### src/rtl/hazard_pkg.sv
// -----------------------------------------------------------------------------
// hazard_pkg
// Shared types and constants for the pipeline hazard/stall controller.
//   state_t   : sequencing FSM states (RUN, LDSTALL, REDIR_PEND)
//   REG_ZERO  : architectural zero register; never a real producer
//   NOP_*     : encoding of the bubble loaded into flushed pipeline registers
//   STALL_CNT_W : width of the load-use stall down-counter
// -----------------------------------------------------------------------------
package hazard_pkg;

  typedef enum logic [1:0] {
    RUN        = 2'd0,
    LDSTALL    = 2'd1,
    REDIR_PEND = 2'd2
  } state_t;

  localparam logic [4:0]  REG_ZERO    = 5'b0;
  localparam int unsigned STALL_CNT_W = 3;

  // A bubble is an all-zero instruction word writing the zero register.
  localparam logic [31:0] NOP_INSTR = 32'h0000_0000;
  localparam logic [4:0]  NOP_RD    = REG_ZERO;

endpackage

### src/rtl/load_use_detect.sv
// -----------------------------------------------------------------------------
// load_use_detect
// Combinational load-use hazard detection between the load in EXE and the
// consumer in the REG stage. A load into r0 never creates a dependency.
// Ports:
//   Rs_id_reg, Rt_id_reg  in  REG-stage source registers
//   Uses_rt_id_reg        in  REG-stage instruction actually reads Rt
//   Rd_reg_exe            in  destination of the instruction in EXE
//   Memread_reg_exe       in  instruction in EXE is a load
//   hz                    out load-use hazard present this cycle
// -----------------------------------------------------------------------------
module load_use_detect
  import hazard_pkg::*;
(
  input  logic [4:0] Rs_id_reg,
  input  logic [4:0] Rt_id_reg,
  input  logic       Uses_rt_id_reg,
  input  logic [4:0] Rd_reg_exe,
  input  logic       Memread_reg_exe,
  output logic       hz
);

  assign hz = Memread_reg_exe
            & (Rd_reg_exe != REG_ZERO)
            & ((Rd_reg_exe == Rs_id_reg)
               | (Uses_rt_id_reg & (Rd_reg_exe == Rt_id_reg)));

endmodule

### src/rtl/hazard_stall_controller.sv
// -----------------------------------------------------------------------------
// hazard_stall_controller
// Sequencing controller for the 6-stage pipe (IF, ID, REG, EXE, MEM, WB).
// Handles the hazards operand forwarding cannot: load-use stalls of
// LOAD_USE_STALL cycles, taken-branch flushes and a whole-pipe freeze while
// data memory is not ready. Priority: Ext_stall > Branch_taken_exe > hz.
// A branch arriving during a freeze is parked in REDIR_PEND and applied in the
// first unfrozen cycle.
// Outputs are combinational from state and inputs.
// Optional build macro: HAZARD_PERF_CNT_EN enables saturating performance
// counters; otherwise Perf_* are tied to zero.
// Ports:
//   clk, reset (sync, active-high)
//   Rs_id_reg, Rt_id_reg, Uses_rt_id_reg, Rd_reg_exe, Memread_reg_exe
//   Branch_taken_exe, Ext_stall
//   Pc_write, Pc_redirect, If_id_write, Id_reg_write
//   Flush_if_id, Flush_id_reg, Bubble_reg_exe, Mem_freeze
//   Perf_stall_cnt, Perf_flush_cnt (CNT_W bits)
// -----------------------------------------------------------------------------
module hazard_stall_controller
  import hazard_pkg::*;
#(
  parameter int unsigned LOAD_USE_STALL = 1,
  parameter int unsigned CNT_W          = 16
) (
  input  logic             clk,
  input  logic             reset,
  input  logic [4:0]       Rs_id_reg,
  input  logic [4:0]       Rt_id_reg,
  input  logic             Uses_rt_id_reg,
  input  logic [4:0]       Rd_reg_exe,
  input  logic             Memread_reg_exe,
  input  logic             Branch_taken_exe,
  input  logic             Ext_stall,
  output logic             Pc_write,
  output logic             Pc_redirect,
  output logic             If_id_write,
  output logic             Id_reg_write,
  output logic             Flush_if_id,
  output logic             Flush_id_reg,
  output logic             Bubble_reg_exe,
  output logic             Mem_freeze,
  output logic [CNT_W-1:0] Perf_stall_cnt,
  output logic [CNT_W-1:0] Perf_flush_cnt
);

  // The hz cycle itself is the first stall cycle, so the counter holds the rest.
  localparam logic [STALL_CNT_W-1:0] STALL_RELOAD = STALL_CNT_W'(LOAD_USE_STALL - 32'd1);

  state_t                 state_r, state_nxt_s;
  logic [STALL_CNT_W-1:0] cnt_r, cnt_nxt_s;
  logic                   hz_s;

  load_use_detect u_load_use_detect (
    .Rs_id_reg       (Rs_id_reg),
    .Rt_id_reg       (Rt_id_reg),
    .Uses_rt_id_reg  (Uses_rt_id_reg),
    .Rd_reg_exe      (Rd_reg_exe),
    .Memread_reg_exe (Memread_reg_exe),
    .hz              (hz_s)
  );

  // State and stall counter registers.
  always_ff @(posedge clk) begin
    if (reset) begin
      state_r <= RUN;
      cnt_r   <= {STALL_CNT_W{1'b0}};
    end else begin
      state_r <= state_nxt_s;
      cnt_r   <= cnt_nxt_s;
    end
  end

  // Next-state and pipeline control outputs.
  always_comb begin
    Pc_write       = 1'b1;
    Pc_redirect    = 1'b0;
    If_id_write    = 1'b1;
    Id_reg_write   = 1'b1;
    Flush_if_id    = 1'b0;
    Flush_id_reg   = 1'b0;
    Bubble_reg_exe = 1'b0;
    Mem_freeze     = 1'b0;
    state_nxt_s    = state_r;
    cnt_nxt_s      = cnt_r;

    if (reset) begin
      Pc_write       = 1'b0;
      If_id_write    = 1'b0;
      Id_reg_write   = 1'b0;
      Flush_if_id    = 1'b1;
      Flush_id_reg   = 1'b1;
      Bubble_reg_exe = 1'b1;
    end else if (Ext_stall) begin
      Mem_freeze   = 1'b1;
      Pc_write     = 1'b0;
      If_id_write  = 1'b0;
      Id_reg_write = 1'b0;
      // Park a branch that resolves during the freeze so it is not lost.
      if (Branch_taken_exe) begin
        state_nxt_s = REDIR_PEND;
      end else begin
        state_nxt_s = state_r;
      end
    end else begin
      case (state_r)
        RUN: begin
          if (Branch_taken_exe) begin
            // The hz consumer is flushed, so the hazard is moot.
            Pc_redirect    = 1'b1;
            Pc_write       = 1'b1;
            Flush_if_id    = 1'b1;
            Flush_id_reg   = 1'b1;
            Bubble_reg_exe = 1'b1;
            state_nxt_s    = RUN;
          end else if (hz_s) begin
            Pc_write       = 1'b0;
            If_id_write    = 1'b0;
            Id_reg_write   = 1'b0;
            Bubble_reg_exe = 1'b1;
            if (LOAD_USE_STALL > 32'd1) begin
              state_nxt_s = LDSTALL;
              cnt_nxt_s   = STALL_RELOAD;
            end else begin
              state_nxt_s = RUN;
            end
          end else begin
            state_nxt_s = RUN;
          end
        end
        LDSTALL: begin
          Pc_write       = 1'b0;
          If_id_write    = 1'b0;
          Id_reg_write   = 1'b0;
          Bubble_reg_exe = 1'b1;
          if (cnt_r <= 3'd1) begin
            state_nxt_s = RUN;
            cnt_nxt_s   = 3'd0;
          end else begin
            cnt_nxt_s   = cnt_r - 3'd1;
          end
        end
        REDIR_PEND: begin
          Pc_redirect    = 1'b1;
          Pc_write       = 1'b1;
          Flush_if_id    = 1'b1;
          Flush_id_reg   = 1'b1;
          Bubble_reg_exe = 1'b1;
          state_nxt_s    = RUN;
        end
        default: begin
          state_nxt_s = RUN;
          cnt_nxt_s   = 3'd0;
        end
      endcase
    end
  end

`ifdef HAZARD_PERF_CNT_EN
  logic [CNT_W-1:0] stall_cnt_r, flush_cnt_r;
  logic             stall_evt_s, flush_evt_s;

  // A bubble without an IF_ID flush only comes from a load-use stall.
  assign stall_evt_s = Bubble_reg_exe & ~Flush_if_id;
  assign flush_evt_s = Pc_redirect;

  // Saturating performance counters.
  always_ff @(posedge clk) begin
    if (reset) begin
      stall_cnt_r <= {CNT_W{1'b0}};
      flush_cnt_r <= {CNT_W{1'b0}};
    end else begin
      if (stall_evt_s && (stall_cnt_r != {CNT_W{1'b1}})) begin
        stall_cnt_r <= stall_cnt_r + CNT_W'(1);
      end else begin
        stall_cnt_r <= stall_cnt_r;
      end
      if (flush_evt_s && (flush_cnt_r != {CNT_W{1'b1}})) begin
        flush_cnt_r <= flush_cnt_r + CNT_W'(1);
      end else begin
        flush_cnt_r <= flush_cnt_r;
      end
    end
  end

  assign Perf_stall_cnt = stall_cnt_r;
  assign Perf_flush_cnt = flush_cnt_r;
`else
  assign Perf_stall_cnt = {CNT_W{1'b0}};
  assign Perf_flush_cnt = {CNT_W{1'b0}};
`endif

endmodule
### config.mk
export PLATFORM = ihp-sg13g2
export DESIGN_NAME = hazard_stall_controller
export DESIGN_NICKNAME = d
export VERILOG_FILES = /design/src/rtl/hazard_pkg.sv /design/src/rtl/load_use_detect.sv /design/src/rtl/hazard_stall_controller.sv
export SDC_FILE = /design/constraint.sdc
export NUM_CORES = 1
export LEC_CHECK = 0
export ABC_AREA = 0
export BUFFER_PORTS_ARGS = -buffer_cell sg13g2_buf_4
export CAP_MARGIN = 0
export CORE_AREA = 30 30 93 96
export CTS_BUF_LIST = sg13g2_buf_16
export CTS_CLUSTER_SIZE = 7
export DETAILED_ROUTE_END_ITERATION = 8
export DIE_AREA = 0 0 123 126
export PLACE_DENSITY = 0.5
export SLEW_MARGIN = 20
export SYNTH_ARGS = -nofsm -noshare
export SYNTH_HDL_FRONTEND = slang
export SYNTH_SLANG_ARGS = --single-unit
### constraint.sdc
create_clock -name clk -period 1.5 [get_ports clk]
set_input_delay 0.15 -clock clk [delete_from_list [all_inputs] [get_ports clk]]
set_output_delay 0.15 -clock clk [all_outputs]
set_load 0.01 [all_outputs]
### Yosys cells after proc, flatten, opt, wreduce, memory -nomap -nowiden

Index checks and enable logic that the tools add are counted.

* add/subtract/negate cells: 1
* $mul: 0
* divide/modulo/power cells: 0
* $lt $le $gt $ge: 1
* equal/unequal tests: 6
* shift operators: 0
* multiplexer cells: 23
* bitwise logic cells: 6
* reduce and logical (&&, ||, !) cells: 6

Operators with widths (number)
* $mux W1: 14
* $eq A5 B5 Y1: 2
* $mux W2: 4
* $pmux W1 S2: 3
* $pmux W3 S2: 1
* $reduce_bool A5 Y1: 1
* $reduce_and A2 Y1: 2
* $reduce_or A2 Y1: 2
* $and A1 B1 Y1: 3
* $le A3 B1 Y1 const B: 1
* $mux W3: 1
* $ne A3 B3 Y1 const B: 1
* $sub A3 B1 Y3 const B: 1
* $eq A2 B1 Y1 const B: 1
* $eq A2 B2 Y1 const B: 1
* $logic_not A2 Y1: 1
* $ne A2 B2 Y1 const B: 1
* $not A1 Y1: 2
* $or A1 B1 Y1: 1

* register bits after elaboration: 5
* bits in latches: 0
* RAM bits: 0
* memory bits (read-only): 0
* input port bits: 21
* output and inout bits: 40
* logic and storage cells: 45
* memories kept: 0

### Logic depth before layout (Yosys ltp)

* word-level depth: 9
* mapped depth: 6
* depth with buffers taken out: 5

### Modules after synthesis

A second synthesis with hierarchy kept.

* cells, all modules: 65
* area total of the unflattened synthesis: 635.0 µm²

By module, submodules not included
* hazard_stall_controller: instances 1, cells each 48, area an instance 408.2 µm², sequential area each 49.0 µm²
* load_use_detect: instances 1, cells each 17, area an instance 226.8 µm², sequential area each 0.0 µm²

### Worst setup path after synthesis

Ideal clock, no wire load.

* path kind: input -> output
* start point: in Rd_reg_exe[4]
* end point: out If_id_write
* arrival time: 0.821 ns
* required time: 1.350 ns
* path slack: 0.529 ns
* stages: 5
* buffers on the path: 1
* cells stage by stage: or4_1 -> o21ai_1 -> nor4_1 -> nor3_1 -> buf_1

* longest elaborated chain between the ends: 9
* elaborated cells between the ends (all ways): 12
* classes of those cells: eq/ne: 2; mux: 5; bitwise: 4; reduce/logical: 1

Ends and longest elaborated chain
* start: declaration: line hazard_stall_controller.sv:31 `input logic [4:0] Rd_reg_exe,`
* $eq A5 B5 Y1: line load_use_detect.sv:26 `| (Uses_rt_id_reg & (Rd_reg_exe == Rt_id_reg)));`
* $and A1 B1 Y1: line load_use_detect.sv:26
* $or A1 B1 Y1: line load_use_detect.sv:26
* $and A1 B1 Y1 *: line load_use_detect.sv:25 `& ((Rd_reg_exe == Rs_id_reg)`
* $mux W1 * (2 in series)
* $pmux W1 S2 *
* $mux W1 * (2 in series)
* end: declaration: line hazard_stall_controller.sv:37 `output logic If_id_write,`

Every way passes the cells marked *; elsewhere a longest branch is shown, timed or not.

### Final worst setup path

* start point: in Rd_reg_exe[4]
* end point: out Pc_write

* longest elaborated chain between the ends: 9
* elaborated cells between the ends (all ways): 12
* classes of those cells: eq/ne: 2; mux: 5; bitwise: 4; reduce/logical: 1

Ends and longest elaborated chain
* $eq A5 B5 Y1: line load_use_detect.sv:26
* $and A1 B1 Y1: line load_use_detect.sv:26
* $or A1 B1 Y1: line load_use_detect.sv:26
* $and A1 B1 Y1 *: line load_use_detect.sv:25
* $mux W1 *: line hazard_stall_controller.sv:116 `end else if (hz_s) begin`
* $mux W1 *: line hazard_stall_controller.sv:108 `if (Branch_taken_exe) begin`
* $pmux W1 S2 *: line hazard_stall_controller.sv:106 `case (state_r)`
* $mux W1 *: line hazard_stall_controller.sv:94 `end else if (Ext_stall) begin`
* $mux W1 *: line hazard_stall_controller.sv:87 `if (reset) begin`
* end: declaration: line hazard_stall_controller.sv:35 `output logic Pc_write,`

Marked as above.

==> impl_results.md <==
* Comb pwr share at 72.2%
* Hold WC Path Type: reg2reg
* Largest power group: combinational logic
* Clk_skew at 0 ps
* Sequential share of the synthesized area at 7.67%
* Taps Inserted at 0
* RSZ-0062 raised after global routing: no
* Post-synth top area share at between 30% and 40%
* Synth cell types at 18
* Final Util at around a quarter
* TNS Setup at 0 ps
* CTS Hold Bufs at 0
* Pwr/cell area at 136 nW/um^2
* FF+latch count, synth at 1
* Max Fclk at approximately 0.9 GHz
* Critical Path End Type: output pin
* Final antenna-violating net count at 0
* Reg clk slew, reported paths at 0 ps
* Synthesized area per cell at 9.83 um^2
* CTS resizes at 0
* Registers with the most flip-flops: state_r: 1 flops
* Nets at between 100 and 150
* Max-cap viol count at 0
* Die width at 123 um
* Critical R2R Capture: state_r[1]
* Worst-Skew Late Latency at 0 ps
* Tmin final at ~1100 ps
* GR Overflow Total at 0
* Initial antenna violation count at 0
* Largest cells by area after synthesis: buf_1 (40%), xor2_1 (20%), dfrbpq_1 (7.7%)
* Die Y at about 130 um
* Fin. Hold Viols at 0
* Critical Path Source Type: input port
* NetSw at about 50 uW
* Area Overhead vs Synth at 59.1%
* Setup violations, final at 0
* Initial Utilization at 15.9%
* Via/cell ratio at around 3.5
* WHS Path Cells at 2
* I/O pins at 61
* Wire per inst at 31.0 um
* Max reg flops at 1
* WL final at 2760 um
* Final slew viol count at 0
* Hold Crit Start: state_r[1]
* CP arrival at between 900 and 1000 ps
* Largest net degree at the start of global routing at 6
* YS warnings at 1
* Worst R2R Setup Slack at approximately 1100 ps
* First-pass GRT wire length at around 3600 um
* Max-fanout violation count at 0
* Cell Area, Synth at 639 um^2
* DR DRC count at 0
* Int Power at about 88 uW
* Layout cell share with drive strength beyond 1 at between 30% and 40%
* Status: finished clean
* Fin crit share at ~73%
* Antenna diode count at 0
* Worst EP required at 1350 ps
* Share of power burned in registers at around 28%
* CP Class: in2out
* Pleak at around 190 nW
* Hold EP: state_r[1]
* Die area at 15500 um^2
* Post-CTS Setup Inserts at 0
* Synthesized netlist cell count at 65
* Most common cell after layout, fill and taps aside: tielo
* Core ar. at 4010 um^2
* Largest area contributor in the netlist: buf_1
* Net Sw Frac at a little over a third
* Global Route Usage Sum at 2.29%
* Reg with most FFs: state_r
* Peak fanout along the critical path at 3
* Combinational power at between 90 and 100 uW
* Number of global-route vias before repair at roughly 380
* Port bufs at 28
* Sequential power at 38.1 uW
* Initial DRT Pass Iterations at 2
* Most frequent cells in the layout: tielo (32), buf_4 (28), xor2_1 (9)
* Dpl hpwl at 2730 um
* Via count at 311
* RR Startpoint: state_r[1]
* GP Congestion at 0.550
* DR iter-0 viols at 14
* Worst-Margin Slew at about 200 ps
* FF-to-FF path depth at 2
* Row count at 17
* Worst slew margin at between 90% and 100%
* Max IR drop VDD at 1.57 mV
-- Yosys cell counts, drive strengths merged --
master and n:
buf 35, xor2 9, nor3 4, nor2 2, nor2b 2, nor4 2, o21ai 2, a22oi 1
and2 1, dfrbpq 1, inv 1, or2 1, or4 1, tiehi 1, tielo 1, xnor2 1
-- power by group through the flow --
| stage | logic [mW] | clock network [mW] | registers [mW] |
|---|---|---|---|
| 2_1_floorplan | 0.0602 | 0 | 0.0380 |
| 3_3_place_gp | 0.0946 | 0 | 0.0382 |
| 3_5_place_dp | 0.0947 | 0 | 0.0381 |
| 4_1_cts | 0.0949 | 0 | 0.0381 |
| 5_1_grt | 0.110 | 0 | 0.0382 |
-- layout make-up --
cell class	count	area, um^2
Multi-Input combinational cell	26	316
Sequential cell	1	49.0
Inverter	1	5.44
Fill cell	302	2990
Tie cell	33	240
Timing Repair Buffer	28	406
-- how the worst max path moves through the flow --
stage / slack, ps / cells past startpoint / start / to
finish: 400 / 6 / Rd_reg_exe[4] / Pc_write
detailed placement: 400 / 7 / Rd_reg_exe[1] / Pc_write
CTS: 400 / 6 / Rd_reg_exe[4] / Pc_write
global route: 310 / 7 / Rd_reg_exe[3] / Pc_write
global placement: 400 / 7 / Rd_reg_exe[1] / Id_reg_write
floorplan: 530 / 5 / Rd_reg_exe[4] / If_id_write
-- worst max-delay path, stage by stage --
cell,delay (ps)
buf_4,60
or4_1,200
o21ai_1,120
nor4_1,70
nor3_1,180
buf_4,160
-- layer usage --
layer	share of wire [%]	wire (um)	global-route usage [%]	vias to the layer above
Metal4	0	0	0	0
Metal5	0	0	0	-
Metal3	51	1400	4.25	0
Metal2	49	1370	4.99	124
Metal1	-	-	-	187
-- per-stage QoR --
step                      hold slack [ps]  setup slack (ps)  cell area (um^2)  power (mW)  std cells
after global placement                355               398              1020       0.133         89
after floorplan                       289               529               864      0.0982         96
after detailed placement              346               399              1020       0.133         89
after global routing                  363               314              1020       0.148         89
after CTS                             347               396              1020       0.133         89
final                                 344               403              1020       0.138         89
-- cell families (layout without fill, tap and decap cells) --
family,Yosys count,in the layout,synth area share (%)
AO/OA/AOI/OAI,3,3,4.54
XOR/XNOR,10,10,22.7
buffers and inverters,36,29,40.6
flip-flops,1,1,7.67
other,2,33,2.27
AND/OR/NAND/NOR,13,13,22.2
Note: power is estimated with default switching activity, not from simulation.
